==> config.mk <==
export PLATFORM = asap7
export DESIGN_NAME = cpu_state_dumper
export DESIGN_NICKNAME = d
export VERILOG_FILES = /design/src/rtl/cpu_state_dumper.sv
export SDC_FILE = /design/constraint.sdc
export NUM_CORES = 1
export LEC_CHECK = 0
export BUFFER_PORTS_ARGS = -buffer_cell BUFx2_ASAP7_75t_R
export CAP_MARGIN = 20
export CELL_PAD_IN_SITES_DETAIL_PLACEMENT = 0
export CELL_PAD_IN_SITES_GLOBAL_PLACEMENT = 1
export CORE_ASPECT_RATIO = 1.4
export CORE_MARGIN = 1
export CORE_UTILIZATION = 40
export CORNER = TC
export CTS_BUF_LIST = BUFx4_ASAP7_75t_R BUFx8_ASAP7_75t_R
export DETAILED_ROUTE_END_ITERATION = 8
export GPL_ROUTABILITY_DRIVEN = 0
export PLACE_DENSITY_LB_ADDON = 0.1
export REMOVE_ABC_BUFFERS = 1
export SETUP_SLACK_MARGIN = 50.0
export SLEW_MARGIN = 20
export SYNTH_ARGS = -nofsm -noshare
export SYNTH_HDL_FRONTEND = slang
export SYNTH_SLANG_ARGS = --single-unit
==> constraint.sdc <==
# times in ps, capacitances in fF
create_clock -name clk_i -period 860 [get_ports clk_i]
set_clock_uncertainty 10 [all_clocks]
set_input_delay 43 -clock clk_i [delete_from_list [all_inputs] [get_ports clk_i]]
set_output_delay 43 -clock clk_i [all_outputs]
set_load 2 [all_outputs]
==> src/rtl/cpu_state_dumper.sv <==
// cpu_state_dumper: on trigger, freezes the CPU and streams PC, x0..x31 and
// the first MEM_WORDS data-memory words as tagged 32-bit words.
// Latency: first word valid one cycle after the trigger edge, then one word per
// accepted handshake. Backpressure: the word, tag and read addresses hold while
// out_ready_i is low; valid is never withdrawn mid-dump.
module cpu_state_dumper #(
    parameter int MEM_WORDS = 8
) (
    input  logic        clk_i,
    input  logic        rst_i,
    input  logic        trig_i,
    input  logic [31:0] pc_i,
    output logic [4:0]  reg_addr_o,
    input  logic [31:0] reg_data_i,
    output logic [31:0] mem_addr_o,
    input  logic [31:0] mem_data_i,
    output logic        freeze_o,
    output logic        out_valid_o,
    input  logic        out_ready_i,
    output logic [31:0] out_data_o,
    output logic [7:0]  out_tag_o,
    output logic        out_last_o,
    output logic        missed_o,
    output logic [15:0] dump_count_o
);

    typedef enum logic {
        IDLE = 1'b0,
        SEND = 1'b1
    } state_t;

    // Index of the final word: PC + 32 registers + MEM_WORDS memory words.
    localparam logic [7:0] L_IDX     = 8'(32 + MEM_WORDS);
    localparam logic [7:0] REG_FIRST = 8'd1;
    localparam logic [7:0] REG_LAST  = 8'd32;
    localparam logic [7:0] MEM_FIRST = 8'd33;

    state_t      state_q;
    logic [7:0]  idx_q;
    logic [31:0] data_q;
    logic [7:0]  tag_q;
    logic        valid_q;
    logic        last_q;
    logic        freeze_q;
    logic        missed_q;
    logic [15:0] count_q;

    logic [7:0]  idx_d;
    logic [31:0] load_d;

    // Index of the word that the next accepted handshake will load.
    always_comb begin
        idx_d = 8'd0;
        if (state_q == SEND) begin
            idx_d = idx_q + 8'd1;
        end
    end

    // Read addresses decode from state/idx only, so they already point at the
    // next word and stay stable while the current word is stalled.
    always_comb begin
        reg_addr_o = 5'd0;
        mem_addr_o = 32'd0;
        if (idx_d >= REG_FIRST && idx_d <= REG_LAST) begin
            reg_addr_o = 5'(idx_d - REG_FIRST);
        end
        if (idx_d >= MEM_FIRST && idx_d <= L_IDX) begin
            mem_addr_o = {22'd0, idx_d - MEM_FIRST, 2'b00};
        end
    end

    // Select the register or memory port for the next word.
    always_comb begin
        load_d = mem_data_i;
        if (idx_d <= REG_LAST) begin
            load_d = reg_data_i;
        end
    end

    // Dump sequencer: all stream outputs, freeze, missed and counter registered.
    always_ff @(posedge clk_i or posedge rst_i) begin
        if (rst_i) begin
            state_q  <= IDLE;
            idx_q    <= 8'd0;
            data_q   <= 32'd0;
            tag_q    <= 8'd0;
            valid_q  <= 1'b0;
            last_q   <= 1'b0;
            freeze_q <= 1'b0;
            missed_q <= 1'b0;
            count_q  <= 16'd0;
        end else begin
            missed_q <= 1'b0;
            case (state_q)
                IDLE: begin
                    if (trig_i) begin
                        state_q  <= SEND;
                        idx_q    <= 8'd0;
                        data_q   <= pc_i;
                        tag_q    <= 8'd0;
                        valid_q  <= 1'b1;
                        last_q   <= 1'b0;
                        freeze_q <= 1'b1;
                    end
                end
                SEND: begin
                    // A trigger during a dump, including its final handshake, is dropped.
                    missed_q <= trig_i;
                    if (valid_q && out_ready_i) begin
                        if (idx_q != L_IDX) begin
                            idx_q  <= idx_d;
                            data_q <= load_d;
                            tag_q  <= idx_d;
                            last_q <= (idx_d == L_IDX);
                        end else begin
                            state_q  <= IDLE;
                            valid_q  <= 1'b0;
                            last_q   <= 1'b0;
                            freeze_q <= 1'b0;
                            count_q  <= count_q + 16'd1;
                        end
                    end
                end
                default: state_q <= IDLE;
            endcase
        end
    end

    assign freeze_o     = freeze_q;
    assign out_valid_o  = valid_q;
    assign out_data_o   = data_q;
    assign out_tag_o    = tag_q;
    assign out_last_o   = last_q;
    assign missed_o     = missed_q;
    assign dump_count_o = count_q;

endmodule
After elaboration in Yosys (flattened, before gate mapping)
Index checks and enable logic that the tools add are counted.

Input port bits: 100. Bits in writable memories: 0. Memories: 0. Logic and storage cells: 55. Register bits: 60. Bits in latches: 0. Bits in read-only memories: 0.

$add $sub $neg: 4. Bitwise logic cells: 2. Mux-type cells: 25. Reduce and logical (&&, ||, !) cells: 7. Divide/modulo/power cells: 0. Magnitude comparators: 4. Eq/ne operators: 6. Shift operators: 0. Multipliers: 0.

Operator list (count): 32-bit 2-to-1 mux (4); 32-bit one-hot mux with 2 select lines (1); 8-bit 2-to-1 mux (4); 16-bit by 1-bit adder with 16-bit output (second input constant) (1); 8-bit by 6-bit <= comparator with 1-bit output (second input constant) (2); 8-bit one-hot mux with 2 select lines (1); 1-bit 2-to-1 mux (10); 10-bit 2-to-1 mux (1); 3-bit AND reduction (3); 8-bit by 1-bit adder with 8-bit output (second input constant) (1); 8-bit by 6-bit == test with 1-bit output (second input constant) (1); 8-bit by 1-bit >= comparator with 1-bit output (second input constant) (1); 8-bit by 6-bit >= comparator with 1-bit output (second input constant) (1); 8-bit by 6-bit inequality test with 1-bit output (second input constant) (1); 8-bit by 6-bit subtractor with 8-bit output (second input constant) (1); 1-bit one-hot mux with 2 select lines (3); 5-bit 2-to-1 mux (1); 5-bit by 1-bit subtractor with 5-bit output (second input constant) (1); 2-bit by 1-bit inequality test with 1-bit output (second input constant) (2); 2-bit inequality test (second input constant) (2); 1-bit logical AND (3); 1-bit NOT (2); 2-bit AND reduction (1).

Logic depth before layout (Yosys ltp)
Gate-level depths: netlist of run 1.

Word-level depth: 7. Mapped depth: 8. Gate-level depth less buffers: 5.

Worst setup path before layout of run 1
OpenSTA, ideal clock, no wires.

Path kind: reg2out. Start point: register, netlist name out_tag_o[0]. End point: output mem_addr_o[2]. Path slack: 527.7 ps. Stages on the path, launching flop included: 8. Data arrival time: 279.3 ps. Path through: DFFASRHQNx1 > BUFx6f > OR4x1 > AO21x1 > AOI221x1 > BUFx3 > AO211x2 > AOI21x1.

RTL lines: end: declaration (RTL line 15) `output logic [31:0] mem_addr_o,`.

Worst setup path in the final report of run 1
Start point: register state_q. End point: register data_q[23] (netlist: out_data_o[23]).

Cells in the longest elaborated chain, start to end: 6. Elaborated cells on any way between the ends: 11. Classes of those cells: order compare: 1; eq/ne: 3; mux: 5; bitwise: 1; reduce/logical: 1.

Ends and longest elaborated chain: start: declaration (RTL line 38) `state_t state_q;`; start signal: assignment (RTL line 83) `state_q <= IDLE;`; start signal: assignment (RTL line 97) `state_q <= SEND;`; start signal: assignment (RTL line 116) `state_q <= IDLE;`; 8-bit 2-to-1 mux (RTL line 54) `if (state_q == SEND) begin`; 8-bit by 6-bit <= comparator with 1-bit output (RTL line 75) `if (idx_d <= REG_LAST) begin`; 32-bit 2-to-1 mux (RTL line 75); 32-bit 2-to-1 mux (RTL line 110) `if (idx_q != L_IDX) begin`; 32-bit 2-to-1 mux (RTL line 109) `if (valid_q && out_ready_i) begin`; 32-bit one-hot mux with 2 select lines (RTL line 94) `case (state_q)`; end signal: assignment (RTL line 99) `data_q <= pc_i;`; end signal: assignment (RTL line 112) `data_q <= load_d;`; end: declaration (RTL line 40) `logic [31:0] data_q;`.

Several ways; a longest one is shown, not always the timed one. The select of a mux whose other input is x is not followed. A chain may end at the register's enable or synchronous reset.

==> results.py, run 1 <==
metrics = {
    "run_status": {
        "status": "finished, final reports clean",
    },
    "die": {
        "start_util": 0.409,
        "std_cell_rows": 55,
        "core_area_um2": 159,
        "io_pins": 197,
        "fp.dieH_um": 17.1,
        "die_area_um2": 218,
        "die_w_um": 12.8,
    },
    "grt": {
        "m3_usage": 0.199,
        "grt.m4_usage": 0.0391,
        "grt_max_degree": 65,
        "busiest_layer": "M3",
        "grtUsagem2": 0.173,
        "grt_pass1_vias": 5469,
        "grt-ovfl-total": 0,
        "grt_use_total": 0.0924,
        "grt_pass1_wl_um": 2600,
    },
    "power_and_ir_drop": {
        "p_comb_frac": 0.467,
        "p_sw_frac": 0.410,
        "power.leakage_uw": 0.0527,
        "pwr-share-clk": 0.191,
        "power.net_switching_uw": 139,
        "intPower_uw": 201,
        "power_density_mw_per_mm2": 4220,
        "finalPower_uw": 340,
        "share_seq_of_total_power": 0.342,
        "peakVddDrop_mv": 1.70,
    },
    "route": {
        "drc": 0,
        "drtIter0Drc": 137,
        "drt-total-wl_um": 1670,
        "ant_nets": 0,
        "via_per_inst": 6.47,
        "wl_per_cell_um": 1.99,
        "num_vias": 5452,
        "drt_pre_antenna_iters": 4,
    },
    "clock_network": {
        "cts_resized": 0,
        "postCtsSetupBuffers": 0,
        "cts_tree": "done",
        "path_clk_slew_ps": 21,
        "clk-insertion-delay-late_ps": 62,
        "cts-root-buf": "BUFx4",
        "h-tree-depth": 3,
        "cts.sinks": 60,
        "cts_buffer_depth": 2,
        "cts_buffers": 9,
    },
    "sta": {
        "finalSetupViolCount": 0,
        "tightest_slew_ps": 252,
        "min_period_ps": 523,
        "finalCritPeriodShare": 0.608,
        "finalHoldViolCount": 0,
        "relSlewSlack": 0.213,
        "rsz0062_at_grt": "no",
        "fmax_mhz": 1910,
        "setup_tns_ps": 0,
        "drv_slew": 0,
    },
    "cells_and_area": {
        "diodes": 0,
        "fillers": 915,
        "final_cell_mix": "168 x BUFx2, 91 x INVx1, 60 x DFFASRHQNx1, 60 x TIEHIx1, 48 x OR3x1",
        "layout_commonest_cell": "BUFx2",
        "drive_above_1_share": 0.392,
        "final_nets": 828,
        "syn_to_final_growth_pct": 24.0,
        "fin_area_um2": 80.5,
    },
    "placed_design": {
        "placed_area_um2": 78.7,
        "hpwl_um": 1210,
        "io_buffers": 167,
    },
    "synth": {
        "ys_async_sr_fraction": 1.00,
        "mappedNetlistArea_um2": 64.9,
        "avgSynthCellArea_um2": 0.123,
        "synth_flop_cell": "DFFASRHQNx1",
        "yosys_register_bits": 60,
        "yosys_warnings": 1,
        "synthCells": 527,
        "ys_seq_area_frac": 0.350,
        "synth_cell_types": 34,
    },
    "worst_setup_path": {
        "crit_slowest_cell": "INVx2",
        "worstSetupPathType": "flip-flop to flip-flop",
        "worst_ep_required_time_ps": 907,
        "cp_cell_sequence": "BUFx3 > INVx2 > AND4x2 > BUFx3 > NOR2x1 > AO221x1 > OA211x2",
        "endpoint_kind": "flip-flop",
        "arrival_ps": 569,
        "crit_fanout": 64,
        "max_stage_delay_ps": 102,
        "setup.worst_path.start_class": "flip-flop",
        "cpMostUsedCell": "BUFx3",
    },
    "hold_path": {
        "hold_path_class": "input port to flip-flop",
    },
    "run": {
        "drv_cap": 0,
    },
}
[logic make-up (layout without fill, tap and decap cells)]
| logic type | count (synthesis) | after routing | synth area share |
|---|---|---|---|
| AOI/OAI and AO/OA | 127 | 127 | 0.237 |
| xor gates and xnor gates | 14 | 14 | 0.0348 |
| buffers and inverters | 165 | 284 | 0.156 |
| DFF | 60 | 60 | 0.350 |
| other | 2 | 89 | 0.00135 |
| and+or+nand+nor | 159 | 159 | 0.221 |
[final timing paths]
check,to,start,slack (ps),cells after the start
worst min register to register,dump_count_o[15],dump_count_o[15],56,2
min in group asynchronous,out_data_o[17],rst_i,18,3
worst min-delay path,missed_o,trig_i,11,3
max in group asynchronous,out_data_o[28],rst_i,771,3
worst max-delay path,out_data_o[23],state_q,337,7
worst max register to register,out_data_o[23],state_q,337,7
[power groups by stage]
stage	logic (uW)	registers [uW]	clock network, uW
after detailed placement	159	117	0
after global routing	167	118	68.8
final	159	116	64.9
after floorplan	118	115	0
after CTS	159	116	65.9
after global placement	157	118	0
[synth_stat cells (3+ instances only)]
library cell | number | area [um2]
INVx1 | 93 | 4.07
DFFASRHQNx1 | 60 | 22.7
BUFx2 | 52 | 3.79
OR3x1 | 48 | 4.20
NOR2x1 | 41 | 3.59
NAND2x1 | 39 | 3.41
OA21x2 | 35 | 3.57
AO221x1 | 32 | 4.67
OA211x2 | 32 | 3.73
XNOR2x2 | 13 | 2.08
OAI21x1 | 10 | 1.17
BUFx3 | 9 | 0.787
BUFx6f | 9 | 1.31
AND2x2 | 7 | 0.612
OR4x1 | 7 | 0.714
AO21x1 | 6 | 0.525
AO22x1 | 4 | 0.525
AOI21x1 | 4 | 0.467
OR2x2 | 4 | 0.350
OR5x1 | 4 | 0.467
AND3x1 | 3 | 0.262
AND4x1 | 3 | 0.306
[layer usage]
layer / vias up / routed length [um] / share of wire
M1: 2049 / - / -
M4: 127 / 157 / 0.094
M6: 0 / 0 / 0
M7: - / 0 / 0
M3: 355 / 855 / 0.51
M5: 2 / 120 / 0.072
M2: 2919 / 540 / 0.32
[state kept, by name, summed over array words and instances (netlist names)]
name and flops:
dump_count_o 16, freeze_o 1, missed_o 1, out_data_o 32
out_last_o 1, out_tag_o 8, state_q 1
[through the flow]
| step | hold slack, ps | instances | util | setup slack [ps] |
|---|---|---|---|---|
| 6_report | 11.2 | 843 | 0.507 | 337 |
| 5_1_grt | 9.05 | 843 | 0.507 | 323 |
| 4_1_cts | 10.6 | 843 | 0.507 | 356 |
| 3_5_place_dp | 57.3 | 826 | 0.496 | 361 |
| 3_3_place_gp | 56.0 | 826 | 0.496 | 366 |
| 2_1_floorplan | 38.8 | 543 | - | 234 |
[area by class of cell]
cell class / instances / area (um2) / area share
multi-input combinational: 300 / 32.0 / 0.397
clock buffer: 13 / 1.55 / 0.0192
inverter: 94 / 4.16 / 0.0516
tie: 89 / 3.89 / 0.0483
clock inverter: 3 / 0.233 / 0.00290
tap: 110 / 3.21 / 0.0398
timing repair buffer: 174 / 12.8 / 0.159
sequential: 60 / 22.7 / 0.282
[critical path, delay by kind of cell, from the launching register on]
family	cells	cell delay, ps
buffers and inverters	3	230
and+or+nand+nor	2	97
DFF	1	57
AOI/OAI and AO/OA	2	67
[what timing repair did]
item / in CTS / in global routing
hold endpoints to repair: 3 / 0
hold buffers: 1 / 0
setup endpoints to repair: 0 / 0
(Power assumes the default switching activity.)
==> inputs of run 2 (changes only) <==
- CORE_UTILIZATION: 40 -> 39
- clock period: 860 -> 492 ps (I/O delays scaled with it)
==> results.py, run 2 (synthesized netlist as in run 1, its figures left out) <==
metrics = {
    "run_status": {
        "status": "finished, final reports clean",
    },
    "die": {
        "core_area_um2": 164,
        "io_pins": 197,
        "die_area_um2": 223,
        "die_w_um": 12.9,
        "start_util": 0.396,
        "fp.dieH_um": 17.3,
        "std_cell_rows": 56,
    },
    "sta": {
        "drv_slew": 0,
        "min_period_ps": 417,
        "finalSetupViolCount": 0,
        "fmax_mhz": 2400,
        "tightest_slew_ps": 160,
        "finalCritPeriodShare": 0.847,
        "worst_slack_ps": 75.2,
        "relSlewSlack": 0.500,
        "finalHoldViolCount": 0,
        "rsz0062_at_grt": "no",
    },
    "cells_and_area": {
        "drive_above_1_share": 0.423,
        "final_cell_mix": "203 x BUFx2, 91 x INVx1, 60 x DFFASRHQNx1, 60 x TIEHIx1, 48 x OR3x1",
        "layout_commonest_cell": "BUFx2",
        "fin_area_um2": 83.6,
        "final_nets": 869,
        "syn_to_final_growth_pct": 28.8,
        "largest_register_ffs": 32,
        "diodes": 0,
        "final_cell_count_no_fill": 885,
    },
    "power_and_ir_drop": {
        "peakVddDrop_mv": 3.00,
        "share_seq_of_total_power": 0.326,
        "power.leakage_uw": 0.0561,
        "intPower_uw": 356,
        "p_sw_frac": 0.407,
        "power.net_switching_uw": 244,
        "p_comb_frac": 0.499,
        "pwr-share-clk": 0.175,
        "power_density_mw_per_mm2": 7170,
    },
    "worst_setup_path": {
        "setup.worst_path.start_class": "flip-flop",
        "crit_fanout": 22,
        "r2r_cells": 6,
        "worstSetupPathType": "flip-flop to output port",
        "worst_ep_required_time_ps": 457,
        "endpoint_kind": "output port",
        "arrival_ps": 382,
    },
    "route": {
        "drt_pre_antenna_iters": 4,
        "ant_nets": 0,
        "drt-total-wl_um": 1730,
        "drc": 0,
        "num_vias": 5710,
        "via_per_inst": 6.45,
        "wl_per_cell_um": 1.95,
        "drtIter0Drc": 98,
    },
    "grt": {
        "grt-ovfl-total": 0,
        "grt_use_total": 0.0935,
        "grt_pass1_wl_um": 2680,
        "grt_pass1_vias": 5694,
        "grt_max_degree": 45,
    },
    "clock_network": {
        "cts_buffers": 9,
        "h-tree-depth": 3,
        "path_clk_slew_ps": 21,
        "clk-insertion-delay-late_ps": 61,
        "cts.sinks": 60,
        "cts_buffer_depth": 2,
        "cts_tree": "done",
        "cts-root-buf": "BUFx4",
        "cts_resized": 0,
    },
    "placed_design": {
        "placed_area_um2": 79.0,
        "dp_slack_ps": 115,
        "dp_cells": 830,
        "hpwl_um": 1240,
        "io_buffers": 167,
    },
    "hold_path": {
        "holdPathStages": 3,
        "hold_path_class": "input port to flip-flop",
    },
    "run": {
        "drv_cap": 0,
    },
}
[run 2: cell count changes in the layout (fill, tap and decap cells not counted)]
cell and change:
BUFx2 +35, BUFx6f +1, BUFx10 +1, INVx2 +2, BUFx4 +1, INVx3 -2
BUFx3 +4, INVx4 -1, BUFx8 -1
[run 2: final cells by class]
cell class / instances / area, um2
fill: 994 / 80.5
inverter: 94 / 4.16
multi-input combinational: 300 / 32.0
tap: 112 / 3.27
sequential: 60 / 22.7
timing repair buffer: 215 / 16.0
clock inverter: 2 / 0.117
clock buffer: 13 / 1.47
tie: 89 / 3.89
[run 2: worst paths after layout]
check	endpoint	startpoint	slack [ps]
setup reg to reg	out_data_o[7]	out_tag_o[3]	113
max in group asynchronous	dump_count_o[2]	rst_i	354
min in group asynchronous	dump_count_o[6]	rst_i	5
setup / recovery	reg_addr_o[0]	out_tag_o[3]	75
hold / removal	out_data_o[14]	pc_i[14]	3
hold reg to reg	dump_count_o[15]	dump_count_o[15]	55
[run 2: per-layer routing]
layer,track usage,routed length [um],vias up
M1,-,-,2130
M2,0.177,546,3036
M3,0.195,874,412
M4,0.0412,185,132
M5,0.0455,122,0
M6,0,0,0
M7,0,0,-
[run 2: timing repair]
action / 4_1_cts / 5_1_grt
setup buffers: 0 / 4
hold buffers: 34 / 2
endpoints found under the setup margin: 0 / 5
hold endpoints to repair: 70 / 2
[run 2: critical path, stage by stage (launching register included)]
cell and delay (ps):
DFFASRHQNx1 87, OR4x1 57, AND4x2 56, OR4x1 72, NOR2x1 20, BUFx2 25
[run 2: power groups by stage]
stage / Combinational (uW) / Clock, uW / Sequential, uW
after floorplan: 206 / 0 / 201
after global placement: 276 / 0 / 205
after detailed placement: 278 / 0 / 206
after CTS: 283 / 107 / 203
after global routing: 314 / 112 / 198
final: 299 / 105 / 196
[run 2: metrics by stage]
stage	hold WS, ps	power, uW	utilization	setup TNS (ps)
finish	3.01	599	0.510	0
global route	0.0461	624	0.510	0
CTS	0.00352	593	0.506	0
detailed placement	45.4	483	0.482	0
global placement	45.3	482	0.482	0
floorplan	20.4	406	-	-4259
==> inputs of run 3 (changes only) <==
- clock period: 492 -> 400 ps (I/O delays scaled with it)
==> results.py, run 3 (synthesized netlist as in run 1, its figures left out) <==
metrics = {
    "placed_design": {
        "placed_area_um2": 79.4,
        "io_buffers": 167,
        "hpwl_um": 1230,
    },
    "clock_network": {
        "cts_buffer_depth": 2,
        "h-tree-depth": 3,
        "cts_tree": "done",
        "path_clk_slew_ps": 20,
        "cts_buffers": 9,
        "cts.sinks": 60,
        "cts-root-buf": "BUFx4",
        "clk-insertion-delay-late_ps": 61,
    },
    "grt": {
        "grt.m4_usage": 0.0320,
        "m3_usage": 0.208,
        "grt_pass1_vias": 5945,
        "grt_use_total": 0.0982,
        "busiest_layer": "M3",
        "grt-ovfl-total": 0,
        "grt_max_degree": 43,
        "grtUsagem2": 0.187,
        "grt_pass1_wl_um": 2800,
    },
    "sta": {
        "relSlewSlack": 0.598,
        "finalSetupViolCount": 0,
        "setup_tns_ps": 0,
        "fin_hold_ws_ps": 2.49,
        "rsz0062_at_grt": "yes",
        "min_period_ps": 379,
        "fmax_mhz": 2640,
        "tightest_slew_ps": 129,
        "finalHoldViolCount": 0,
        "drv_slew": 0,
        "finalCritPeriodShare": 0.947,
    },
    "worst_setup_path": {
        "arrival_ps": 349,
        "worst_ep_required_time_ps": 370,
        "setup.worst_path.start_class": "flip-flop",
        "crit_slowest_cell": "DFFASRHQNx1",
        "worstSetupPathType": "flip-flop to output port",
        "max_stage_delay_ps": 71,
        "cp_cell_sequence": "BUFx3 > NOR3x2 > AND4x1 > AOI221x1 > OR4x2 > NOR2x1 > BUFx3",
        "cp_top_family": "simple AND/OR/NAND/NOR gates",
        "endpoint_kind": "output port",
        "worstPathBufferInverterCount": 2,
        "crit_fanout": 5,
        "cpMostUsedCell": "BUFx3",
    },
    "power_and_ir_drop": {
        "power_density_mw_per_mm2": 8830,
        "power.leakage_uw": 0.0628,
        "peakVddDrop_mv": 3.32,
    },
    "cells_and_area": {
        "largest_register_ffs": 32,
        "final_cell_mix": "226 x BUFx2, 91 x INVx1, 60 x DFFASRHQNx1, 60 x TIEHIx1, 48 x OR3x1",
        "drive_above_1_share": 0.462,
        "fin_area_um2": 88.3,
        "final_nets": 919,
        "syn_to_final_growth_pct": 35.9,
        "layout_commonest_cell": "BUFx2",
        "diodes": 0,
    },
    "die": {
        "die_area_um2": 223,
        "start_util": 0.396,
        "io_pins": 197,
        "std_cell_rows": 56,
        "fp.dieH_um": 17.3,
        "die_w_um": 12.9,
        "core_area_um2": 164,
    },
    "run": {
        "drv_cap": 0,
    },
    "run_status": {
        "status": "finished, final reports clean",
    },
    "route": {
        "drt-total-wl_um": 1800,
        "drc": 0,
        "wl_per_cell_um": 1.92,
        "drtIter0Drc": 193,
        "num_vias": 5963,
        "ant_nets": 0,
        "drt_pre_antenna_iters": 4,
        "via_per_inst": 6.37,
    },
    "hold_path": {
        "hold_path_class": "input port to flip-flop",
    },
}
-- run 3: worst paths after layout --
kind                       cells after the start                to              from  slack (ps)
max in group asynchronous                      5   dump_count_o[0]             rst_i         254
min in group asynchronous                      4     out_data_o[6]             rst_i           3
max reg2reg                                    7    out_data_o[21]      out_tag_o[1]          45
min reg2reg                                    2  dump_count_o[15]  dump_count_o[15]          56
min                                            4      out_tag_o[5]            trig_i           2
max                                            7     reg_addr_o[4]      out_tag_o[1]          21
-- run 3: stage by stage --
step | cells | util | setup WS (ps) | power, uW
finish | 936 | 0.538 | 21.0 | 780
global route | 936 | 0.538 | 10.5 | 808
CTS | 927 | 0.532 | 20.0 | 771
detailed placement | 834 | 0.484 | 37.9 | 602
global placement | 834 | 0.484 | 42.7 | 600
floorplan | 543 | - | -203 | 500
-- run 3: power breakdown --
part           leakage, uW  total (uW)  internal [uW]  switching, uW
combinational       0.0505         415            197            218
sequential          0.0104         233            201           32.7
clock              0.00189         131           67.3           63.6
total               0.0628         780            465            314
-- run 3: metal layers --
layer / up-vias / wire, um
M3: 430 / 927
M7: - / 0
M5: 0 / 129
M1: 2230 / -
M6: 0 / 0
M2: 3170 / 571
M4: 133 / 170
-- run 3: layout make-up --
class	instances	area, um2
fillers	988	75.9
multi-input cells	300	32.1
flip-flops and latches	60	22.7
repair buffers	265	20.4
inverters	94	4.16
tie cells	89	3.89
well taps	112	3.27
clock buffers	14	1.50
clock inverters	2	0.117
-- run 3: tightest hold or removal path, delay by kind of cell --
family | cells | cell delay [ps]
buffers and inverters | 2 | 33
AO/OA/AOI/OAI | 2 | 35
-- run 3: repair_timing --
| item | CTS | global route |
|---|---|---|
| gates resized for setup | 18 | 5 |
| setup buffers | 12 | 6 |
| pin swaps | 12 | 6 |
| hold buffers | 64 | 3 |
| endpoints found under the setup margin | 8 | 42 |
| hold endpoints to repair | 62 | 3 |
| gates cloned | 1 | 0 |
